===== config.mk =====
export PLATFORM = asap7
export DESIGN_NAME = rx_fsm
export DESIGN_NICKNAME = d
export VERILOG_FILES = /design/src/rtl/rx_fsm.sv
export SDC_FILE = /design/constraint.sdc
export NUM_CORES = 1
export LEC_CHECK = 0
export ABC_CLOCK_PERIOD_IN_PS = 259
export BUFFER_PORTS_ARGS = -buffer_cell BUFx2_ASAP7_75t_R
export CAP_MARGIN = 40
export CORE_AREA = 2 2 6.1 6.3
export CORNER = TC
export DETAILED_ROUTE_END_ITERATION = 8
export DIE_AREA = 0 0 8.1 8.3
export GPL_ROUTABILITY_DRIVEN = 0
export GPL_TIMING_DRIVEN = 0
export SYNTH_ARGS = -nofsm -noshare
export SYNTH_HDL_FRONTEND = slang
export SYNTH_SLANG_ARGS = --single-unit

===== constraint.sdc =====
# times in ps, capacitances in fF
create_clock -name rx_clk -period 259 [get_ports rx_clk]
set_input_delay 25.9 -clock rx_clk [delete_from_list [all_inputs] [get_ports rx_clk]]
set_output_delay 25.9 -clock rx_clk [all_outputs]
set_load 1 [all_outputs]

===== src/rtl/rx_fsm.sv =====
// rx_fsm: PCIe RX TLP sequencer steering header/payload beats into OCP engine registers
module rx_fsm #(
    parameter int keep_width = 8
) (
    input  logic                  rx_reset,
    input  logic                  rx_clk,
    input  logic                  rx_valid,
    input  logic [keep_width-1:0] rx_keep,
    input  logic                  rx_last,
    output logic                  rx_ready,
    input  logic                  tx_header_fifo_ready,
    output logic                  tx_header_fifo_valid,
    input  logic                  ocp_ready,
    input  logic [1:0]            optype,
    output logic [2:0]            ocp_reg_ctl
);
    typedef enum logic [1:0] {S_IDLE, S_HDR2, S_PAYLOAD, S_CPL} state_t;
    localparam logic [2:0] CTL_IDLE  = 3'b000;
    localparam logic [2:0] CTL_H1    = 3'b001;
    localparam logic [2:0] CTL_H2    = 3'b010;
    localparam logic [2:0] CTL_DATA3 = 3'b011;
    localparam logic [2:0] CTL_DATA4 = 3'b100;
    state_t     state, state_nxt;
    logic [1:0] optype_q, optype_nxt;
    logic       unused_keep;
    assign unused_keep = ^rx_keep;
    // state and latched TLP class; reset abandons any TLP in flight
    always_ff @(posedge rx_clk or posedge rx_reset) begin
        if (rx_reset) begin
            state    <= S_IDLE;
            optype_q <= 2'b00;
        end else begin
            state    <= state_nxt;
            optype_q <= optype_nxt;
        end
    end
    // next state and combinational handshake/register-select outputs; all quiet while in reset
    always_comb begin
        state_nxt            = state;
        optype_nxt           = optype_q;
        rx_ready             = 1'b0;
        tx_header_fifo_valid = 1'b0;
        ocp_reg_ctl          = CTL_IDLE;
        if (!rx_reset) begin
            case (state)
                S_IDLE: begin
                    rx_ready = 1'b1;
                    if (rx_valid) begin
                        ocp_reg_ctl = CTL_H1;
                        state_nxt   = rx_last ? S_IDLE : S_HDR2;
                    end
                end
                S_HDR2: begin
                    rx_ready = 1'b1;
                    if (rx_valid) begin
                        ocp_reg_ctl = CTL_H2;
                        optype_nxt  = optype;
                        state_nxt   = !rx_last ? S_PAYLOAD : (optype == 2'b00) ? S_CPL : S_IDLE;
                    end
                end
                S_PAYLOAD: begin
                    rx_ready = ocp_ready;
                    if (rx_valid && ocp_ready) begin
                        ocp_reg_ctl = (optype_q == 2'b01) ? CTL_DATA3 :
                                      (optype_q == 2'b10) ? CTL_DATA4 : CTL_IDLE;
                        state_nxt   = rx_last ? S_IDLE : S_PAYLOAD;
                    end
                end
                S_CPL: begin
                    tx_header_fifo_valid = 1'b1;
                    state_nxt            = tx_header_fifo_ready ? S_IDLE : S_CPL;
                end
                default: state_nxt = S_IDLE;
            endcase
        end
    end
endmodule


==> out/qor.yml, run 1 <==
synthTopCellsByArea: "DFFASRHQNx1, OA21x2, OR4x1"
rsz0062_at_grt: "no"
gr-total-overflow: 0
clockBufferDepth: 2
start_util_pct: 30.9
ctsHtreeMaxLevel: 1
intPower_mw: 0.0889
first_global_vias: 410
drt.antenna.violating_nets: 0
tightest_slew_ps: 41.8
synth_ff_type: "DFFASRHQNx1"
core_um2: 16.2
cts_tree: "done"
max-slew-margin-rel_pct: 86.9
fin_worst_skew_ps: 0.786
synth.distinct_cells: 18
max_freq_mhz: 4340
p_comb_share_pct: 57.9
cts_resized: 0
cts_inserted_buffers: 3
synth.cells.most_frequent: "OA21x2, INVx1, DFFASRHQNx1"
hold_path.class: "input port to asynchronous set/reset pin"
num_vias: 422
final_util_pct: 43.9
period_needed_ps: 231
power.leakage_nw: 5.05
r2r_slack_ps: 59
power_frac_clock_pct: 13.0
area_growth_pct: 42.0
hold_viol: 0
r2r-start: "state[0]"
routedWlPerCell_um: 1.22
syn_area_per_cell_um2: 0.116
end_kind: "output port"
r2r-end: "optype_q[1]"
dp_hpwl_um: 94.7
dieArea_um2: 67.2
diodes: 0
cp-start-kind: "flop"
netlist_area_um2: 5.00
cts_sinks: 4
cts_hold_buffers: 0
dr.pass1.iters: 2
p_switching_mw: 0.0524
yosysSeqAreaShare_pct: 30.3
async_flop_share_pct: 100
pwr-share-seq_pct: 29.1
portBuffers: 12
setup-violations-final: 0
post-synth-top-area-cell: "DFFASRHQNx1"
dieHeight_um: 8.30
postSynthCellCount: 43
clk_latency_ps: 34
grt_max_degree: 11
wl_um: 111
clkTransAtPathRegs_ps: 9
yosysWarnings: 1
io_pins: 21
critPathRequiredTime_ps: 233
cts-root-buf: "BUFx2"
status: "finished, final reports clean"
peakVddDrop_uv: 5010
critical_path_class: "flop to output port"
cp.arrival_ps: 205
cap_violations: 0
post-route-period-util_pct: 89.0
dieWidth_um: 8.10
p_per_area_mw_per_mm2: 19900
synth-seq-cells: 4
slew_viol_final: 0
drcViolationCount: 0
drt_iter0_drc: 23
grt_usage_pct: 2.20
num_rows: 15
reg2reg_depth: 4
final.setup.tns_ps: 0
yosysMostFrequentCell: "OA21x2"
postCtsSetupBuffers: 0
grt_first_pass_wirelength_um: 176
switching_share_pct: 37.1
viasPerCell: 4.64
drive_above_1_share_pct: 50.8
synth_top_area_share_pct: 30.3
finalNetCount: 79
cp_max_fo: 3
worst max-delay path: stages (launching register included):
cell	delay [ps]
DFFASRHQNx1	65
INVx1	14
AND3x1	28
AND3x1	25
OA21x2	20
BUFx2	18
registers in the layout (all words and copies together), names as in the netlist:
| register | flops |
|---|---|
| optype_q | 2 |
| state | 2 |
layer usage:
metal / global-route usage (%) / up-vias / wire length (µm)
M7: 0 / - / 0
M6: 0 / 0 / 0
M5: 1.80 / 0 / 10
M4: 1.62 / 8 / 10
M3: 3.48 / 19 / 45
M2: 4.15 / 216 / 45
M1: - / 179 / -
kinds of logic after synthesis:
| kind of cell | count (synthesis) | synth area share, % |
|---|---|---|
| AO/OA/AOI/OAI | 12 | 25.4 |
| buffers and inverters | 10 | 13.4 |
| flip-flops | 4 | 30.3 |
| other | 1 | 0.875 |
| AND/OR/NAND/NOR | 16 | 30.0 |
worst max path at each step:
stage,startpoint,end,cells past startpoint
final,optype_q[0],ocp_reg_ctl[1],5
after global routing,optype_q[0],ocp_reg_ctl[1],5
after CTS,optype_q[0],ocp_reg_ctl[1],5
after detailed placement,state[1],state[1],5
after global placement,state[1],state[1],5
after floorplan,state[0],optype_q[1],4
layout by cell type, fill, tap and decap left out, types with 2 or more instances in the layout:
| cell type | instances |
|---|---|
| OA21x2 | 7 |
| OR3x1 | 2 |
| AND2x2 | 3 |
| BUFx2 | 15 |
| OR4x1 | 3 |
| AND3x1 | 2 |
| AO21x1 | 2 |
| INVx2 | 2 |
| NAND2x1 | 2 |
| DFFASRHQNx1 | 4 |
| BUFx6f | 2 |
| NOR2x1 | 2 |
| TIEHIx1 | 4 |
| INVx1 | 6 |
final cells by class:
cell class                      count  area, µm²
Tie cell                            4      0.175
Tap cell                           30      0.875
Buffer                              2      0.292
Timing Repair Buffer               12      0.875
Sequential cell                     4       1.52
Multi-Input combinational cell     28       2.77
Fill cell                          99       9.08
Inverter                            8      0.379
Clock buffer                        3      0.219
power groups by stage:
| stage | Sequential [mW] | Combinational (mW) | Clock [mW] |
|---|---|---|---|
| final | 0.0411 | 0.0818 | 0.0184 |
| after global routing | 0.0419 | 0.0859 | 0.0202 |
| after CTS | 0.0413 | 0.0823 | 0.0186 |
| after detailed placement | 0.0416 | 0.0822 | 0 |
| after global placement | 0.0414 | 0.0818 | 0 |
| after floorplan | 0.0404 | 0.0697 | 0 |
per-stage QoR:
stage / cells / hold WS (ps) / total power, mW / area, µm² / setup WS [ps]
after floorplan: 46 / 11.0 / 0.110 / 5.13 / 66.8
after global placement: 88 / 38.2 / 0.123 / 6.88 / 60.2
after detailed placement: 88 / 38.2 / 0.124 / 6.88 / 59.7
after CTS: 91 / 1.42 / 0.142 / 7.10 / 27.3
after global routing: 91 / 1.34 / 0.148 / 7.10 / 21.1
final: 91 / 1.46 / 0.141 / 7.10 / 28.4
Power figures use the tool's default switching activity.
==> run 2: changes to the inputs <==
--- a/config.mk
+++ b/config.mk
@@ -13,7 +13,7 @@
 export DETAILED_ROUTE_END_ITERATION = 8
 export DIE_AREA = 0 0 8.1 8.3
 export GPL_ROUTABILITY_DRIVEN = 0
-export GPL_TIMING_DRIVEN = 0
+export HOLD_SLACK_MARGIN = 12.0
 export SYNTH_ARGS = -nofsm -noshare
 export SYNTH_HDL_FRONTEND = slang
 export SYNTH_SLANG_ARGS = --single-unit
==> out/qor.yml, run 2 (synthesized netlist as in run 1, its figures left out) <==
r2r_slack_ps: 53  # was 59 ps
cts_inserted_buffers: 3  # unchanged
grt_usage_pct: 2.05  # was 2.20%
num_vias: 433  # was 422
dieHeight_um: 8.30  # unchanged
final_area_um2: 6.97  # was 7.10 µm²
diodes: 0  # unchanged
period_needed_ps: 237  # was 231 ps
path_buf_inv: 2  # unchanged
first_global_vias: 399  # was 410
max-slew-margin-rel_pct: 75.4  # was 86.9%
hold_path.class: "input port to flop"  # was input port to asynchronous set/reset pin
grt_first_pass_wirelength_um: 168  # was 176 µm
drt.antenna.violating_nets: 0  # unchanged
clockBufferDepth: 2  # unchanged
dp_hpwl_um: 89.8  # was 94.7 µm
hold_depth: 2
io_pins: 21  # unchanged
dp.cells: 87  # was 88
critPathMaxStageDelay_ps: 87  # was 65 ps
rsz0062_at_grt: "no"  # unchanged
cap_violations: 0  # unchanged
clkTransAtPathRegs_ps: 10  # was 9 ps
cts_resized: 0  # unchanged
top_regs: "optype_q: 2 flops, state: 2 flops"  # unchanged
dpl_cell_area_um2: 6.68  # was 6.88 µm²
dieWidth_um: 8.10  # unchanged
r2r-start: "state[0]"  # unchanged
hold_end: "optype_q[1]"
setup_ws_ps: 21.8  # was 28.4 ps
slew_viol_final: 0  # unchanged
final_cell_mix: "BUFx2, OA21x2, INVx1, DFFASRHQNx1, TIEHIx1"  # unchanged
num_rows: 15  # unchanged
cts-root-buf: "BUFx2"  # unchanged
routedWlPerCell_um: 1.16  # was 1.22 µm
slowest_stage: "DFFASRHQNx1"  # unchanged
cts_sinks: 4  # unchanged
max_freq_mhz: 4220  # was 4340 MHz
dr.pass1.iters: 2  # unchanged
critPathRequiredTime_ps: 233  # about the same
viasPerCell: 4.76  # was 4.64
wl_um: 106  # was 111 µm
cts_tree: "done"  # unchanged
critical_path_class: "flop to output port"  # unchanged
final_common_cell: "BUFx2"  # unchanged
cp_max_fo: 11  # was 3
core_um2: 16.2  # unchanged
start_util_pct: 30.9  # unchanged
gr-total-overflow: 0  # unchanged
dieArea_um2: 67.2  # unchanged
final_cells: 91  # unchanged
postCtsSetupBuffers: 0  # unchanged
cts_hold_buffers: 1  # was 0
r2r-end: "optype_q[1]"  # unchanged
peakVddDrop_uv: 2900  # was 5010 µV
preCtsSetupSlack_ps: 53.9  # was 59.7 ps
clk_latency_ps: 34  # about the same
final.setup.tns_ps: 0  # unchanged
fin_worst_skew_ps: 0.777  # was 0.786 ps
p_per_area_mw_per_mm2: 19000  # was 19900 mW/mm²
status: "finished, final reports clean"  # unchanged
hold_start: "optype[1]"
end_kind: "output port"  # unchanged
power.leakage_nw: 4.81  # was 5.05 nW
portBuffers: 12  # unchanged
drive_above_1_share_pct: 50.8  # unchanged
path_cells: "INVx1, AND2x2, OA21x2, BUFx2"  # was INVx1, AND3x1, AND3x1, OA21x2, BUFx2
setup-violations-final: 0  # unchanged
tightest_slew_ps: 78.6  # was 41.8 ps
area_growth_pct: 39.4  # was 42.0%
grt_max_degree: 12  # was 11
cp-start-kind: "flop"  # unchanged
ctsHtreeMaxLevel: 1  # unchanged
hold_viol: 0  # unchanged
reg2reg_depth: 3  # was 4
cp_top_family: "flip-flops"  # unchanged
post-route-period-util_pct: 91.6  # was 89.0%
finalNetCount: 79  # unchanged
drt_iter0_drc: 12  # was 23
cp.arrival_ps: 211  # was 205 ps
drcViolationCount: 0  # unchanged
run 2: through the flow:
| step | hold slack [ps] | utilization (%) | total power, mW |
|---|---|---|---|
| 3_3_place_gp | 38.0 | 41.3 | 0.114 |
| 3_5_place_dp | 38.2 | 41.3 | 0.114 |
| 6_report | 17.1 | 43.1 | 0.132 |
| 5_1_grt | 16.3 | 43.1 | 0.139 |
| 2_1_floorplan | 11.0 | - | 0.110 |
| 4_1_cts | 17.3 | 43.1 | 0.133 |
run 2: worst max-delay path by stage:
stage / depth (start not counted) / slack (ps) / endpoint / startpoint
2_1_floorplan: 4 / 67 / optype_q[1] / state[0]
3_3_place_gp: 3 / 55 / optype_q[1] / state[0]
3_5_place_dp: 3 / 54 / optype_q[1] / state[0]
4_1_cts: 4 / 22 / ocp_reg_ctl[1] / state[0]
5_1_grt: 4 / 14 / ocp_reg_ctl[1] / state[0]
6_report: 4 / 22 / ocp_reg_ctl[1] / state[0]
run 2: report_power, final:
part | internal, mW | switching (mW) | total, mW
clock network | 0.0116 | 0.00712 | 0.0187
logic | 0.0375 | 0.0307 | 0.0682
registers | 0.0324 | 0.0127 | 0.0451
total | 0.0815 | 0.0506 | 0.132
run 2: final cells by class:
class                   count  area [µm²]
well taps                  30       0.875
flip-flops and latches      4        1.52
multi-input cells          28        2.77
clock buffers               3       0.219
fillers                   114        9.21
repair buffers             14        1.04
inverters                   8       0.379
tie cells                   4       0.175
run 2: per-layer routing:
metal | up-vias | GRT usage (%) | wire, µm
M7 | - | 0 | 0
M6 | 0 | 0 | 0
M5 | 0 | 1.68 | 11
M4 | 10 | 1.44 | 11
M3 | 27 | 3.11 | 41
M2 | 217 | 4.05 | 42
M1 | 179 | - | -
run 2: worst register-to-register path: cells and delay by family, from the launching register on:
kind            cells  stage delay (ps)
simple gates        2               78
compound gates      1               23
flops               1               87
==> run 3: changes to the inputs <==
==> constraint.sdc (replaced) <==
# times in ps, capacitances in fF
create_clock -name rx_clk -period 259 [get_ports rx_clk]
set_input_delay 51.8 -clock rx_clk [delete_from_list [all_inputs] [get_ports rx_clk]]
set_output_delay 51.8 -clock rx_clk [all_outputs]
set_load 1 [all_outputs]
==> out/qor.yml, run 3 (synthesized netlist as in run 1, its figures left out) <==
status: "finished, final reports clean"  # unchanged
r2r_slack_ps: 41  # was 53 ps
dp_hpwl_um: 98.6  # was 89.8 µm
drt.antenna.violating_nets: 0  # unchanged
start_util_pct: 30.9  # unchanged
routedWlPerCell_um: 1.32  # was 1.16 µm
cp.arrival_ps: 199  # was 211 ps
power_frac_clock_pct: 13.0  # was 14.2%
drt_iter0_drc: 11  # was 12
clkTransAtPathRegs_ps: 10  # about the same
switching_share_pct: 37.3  # was 38.3%
final_cell_mix: "BUFx2, OA21x2, INVx1, BUFx3"  # was BUFx2, OA21x2, INVx1, DFFASRHQNx1, TIEHIx1
first_global_vias: 451  # was 399
io_pins: 21  # unchanged
whs_ps: 38.9  # was 17.1 ps
post-route-period-util_pct: 96.8  # was 91.6%
clockBufferDepth: 2  # unchanged
final.setup.tns_ps: 0  # unchanged
cp_max_fo: 10  # was 11
max-slew-margin-rel_pct: 82.7  # was 75.4%
dieArea_um2: 67.2  # unchanged
setup-violations-final: 0  # unchanged
path_depth: 4  # unchanged
fill_cells: 110  # was 114
clk_latency_ps: 34  # about the same
dpl_cell_area_um2: 6.77  # was 6.68 µm²
grt_usage_pct: 2.48  # was 2.05%
intPower_mw: 0.0924  # was 0.0815 mW
cts_inserted_buffers: 3  # unchanged
ctsHtreeMaxLevel: 1  # unchanged
p_comb_share_pct: 58.2  # was 51.7%
path_cells: "BUFx6f, NOR2x1, AND5x1, BUFx2"  # was INVx1, AND2x2, OA21x2, BUFx2
drive_above_1_share_pct: 53.1  # was 50.8%
critPathMaxStageDelay_ps: 63  # was 87 ps
cts_tree: "done"  # unchanged
path_buf_inv: 2  # unchanged
grt_first_pass_wirelength_um: 199  # was 168 µm
cap_violations: 0  # unchanged
period_needed_ps: 251  # was 237 ps
wl_um: 124  # was 106 µm
p_switching_mw: 0.0550  # was 0.0506 mW
area_growth_pct: 46.4  # was 39.4%
wl_m2_um: 46  # was 42 µm
dp.cells: 88  # was 87
portBuffers: 12  # unchanged
cts_sinks: 4  # unchanged
num_rows: 15  # unchanged
slew_viol_final: 0  # unchanged
grt_max_degree: 11  # was 12
viasPerCell: 4.74  # was 4.76
dr.pass1.iters: 2  # unchanged
cts-root-buf: "BUFx2"  # unchanged
dieWidth_um: 8.10  # unchanged
final_cells: 94  # was 91
m3_length_um: 53  # was 41 µm
critPathRequiredTime_ps: 207  # was 233 ps
num_vias: 446  # was 433
p_per_area_mw_per_mm2: 20100  # was 19000 mW/mm²
drcViolationCount: 0  # unchanged
route.m4.wl_um: 10  # was 11 µm
peakVddDrop_uv: 3310  # was 2900 µV
hold_path.class: "input port to asynchronous set/reset pin"  # was input port to flop
hold_viol: 0  # unchanged
final_common_cell: "BUFx2"  # unchanged
end_kind: "output port"  # unchanged
max_freq_mhz: 3990  # was 4220 MHz
power.leakage_nw: 5.33  # was 4.81 nW
cp-startpoint: "state[1]"  # was state[0]
pwr-share-seq_pct: 28.8  # was 34.2%
diodes: 0  # unchanged
slowest_stage: "DFFASRHQNx1"  # unchanged
finalNetCount: 82  # was 79
cp_top_family: "flip-flops"  # unchanged
critical_path_class: "flop to output port"  # unchanged
top_layer: "M5"  # unchanged
final_util_pct: 45.2  # was 43.1%
core_um2: 16.2  # unchanged
endpoint: "ocp_reg_ctl[2]"  # was ocp_reg_ctl[1]
dieHeight_um: 8.30  # unchanged
final_area_um2: 7.32  # was 6.97 µm²
tightest_slew_ps: 55.4  # was 78.6 ps
top_regs: "optype_q: 2 flops, state: 2 flops"  # unchanged
cp-start-kind: "flop"  # unchanged
r2r-end: "state[0]"  # was optype_q[1]
fin_worst_skew_ps: 0.479  # was 0.777 ps
rsz0062_at_grt: "no"  # unchanged
gr-total-overflow: 0  # unchanged
r2r-start: "state[0]"  # unchanged
reg2reg_depth: 6  # was 3
==> run 3: changes by cell type in the layout (fill, tap and decap cells not counted), sizes merged <==
cell,before,now
BUF,17,20
==> run 3: metrics by stage <==
stage	worst slack (ps)	power, mW
finish	8.20	0.147
global route	1.28	0.154
CTS	5.20	0.145
detailed placement	32.9	0.115
global placement	32.6	0.114
floorplan	61.1	0.110
==> run 3: worst min-delay path: cells and delay by family <==
family,cells,cell delay [ps]
buffers and inverters,3,49
==> run 3: what timing repair did <==
action | in CTS | in global routing
gates resized for setup | 0 | 2
setup buffers | 3 | 0
endpoints found under the hold margin | 0 | 0
hold buffers | 0 | 0
endpoints found under the setup margin | 1 | 2
==> run 3: layout make-up <==
cell class                 count  area (µm²)  share of cell area (%)
tap                           30       0.875                    12.0
multi-input combinational     28        2.77                    37.8
tie                            4       0.175                    2.39
inverter                       8       0.379                    5.18
sequential                     4        1.52                    20.7
clock buffer                   3       0.219                    2.99
timing repair buffer          17        1.39                    18.9
==> run 3: worst min-delay path by stage <==
| stage | from | end | cells after the start |
|---|---|---|---|
| final | rx_reset | optype_q[0] | 3 |
| after global routing | rx_reset | optype_q[0] | 3 |
| after CTS | rx_reset | optype_q[0] | 3 |
| after detailed placement | optype_q[0] | optype_q[0] | 2 |
| after global placement | optype_q[0] | optype_q[0] | 2 |
| after floorplan | rx_reset | optype_q[0] | 1 |
==> run 3: power by group through the flow <==
stage	Clock (mW)	Combinational [mW]	Sequential, mW
after floorplan	0	0.0697	0.0404
after global placement	0	0.0684	0.0456
after detailed placement	0	0.0694	0.0458
after CTS	0.0193	0.0835	0.0418
after global routing	0.0206	0.0899	0.0435
final	0.0191	0.0858	0.0424
==> run 3: routing by layer <==
metal  up-vias  GRT usage [%]
M7           -              0
M6           0              0
M5           0           2.43
M4          12           1.38
M3          24           4.22
M2         225           4.40
M1         185              -
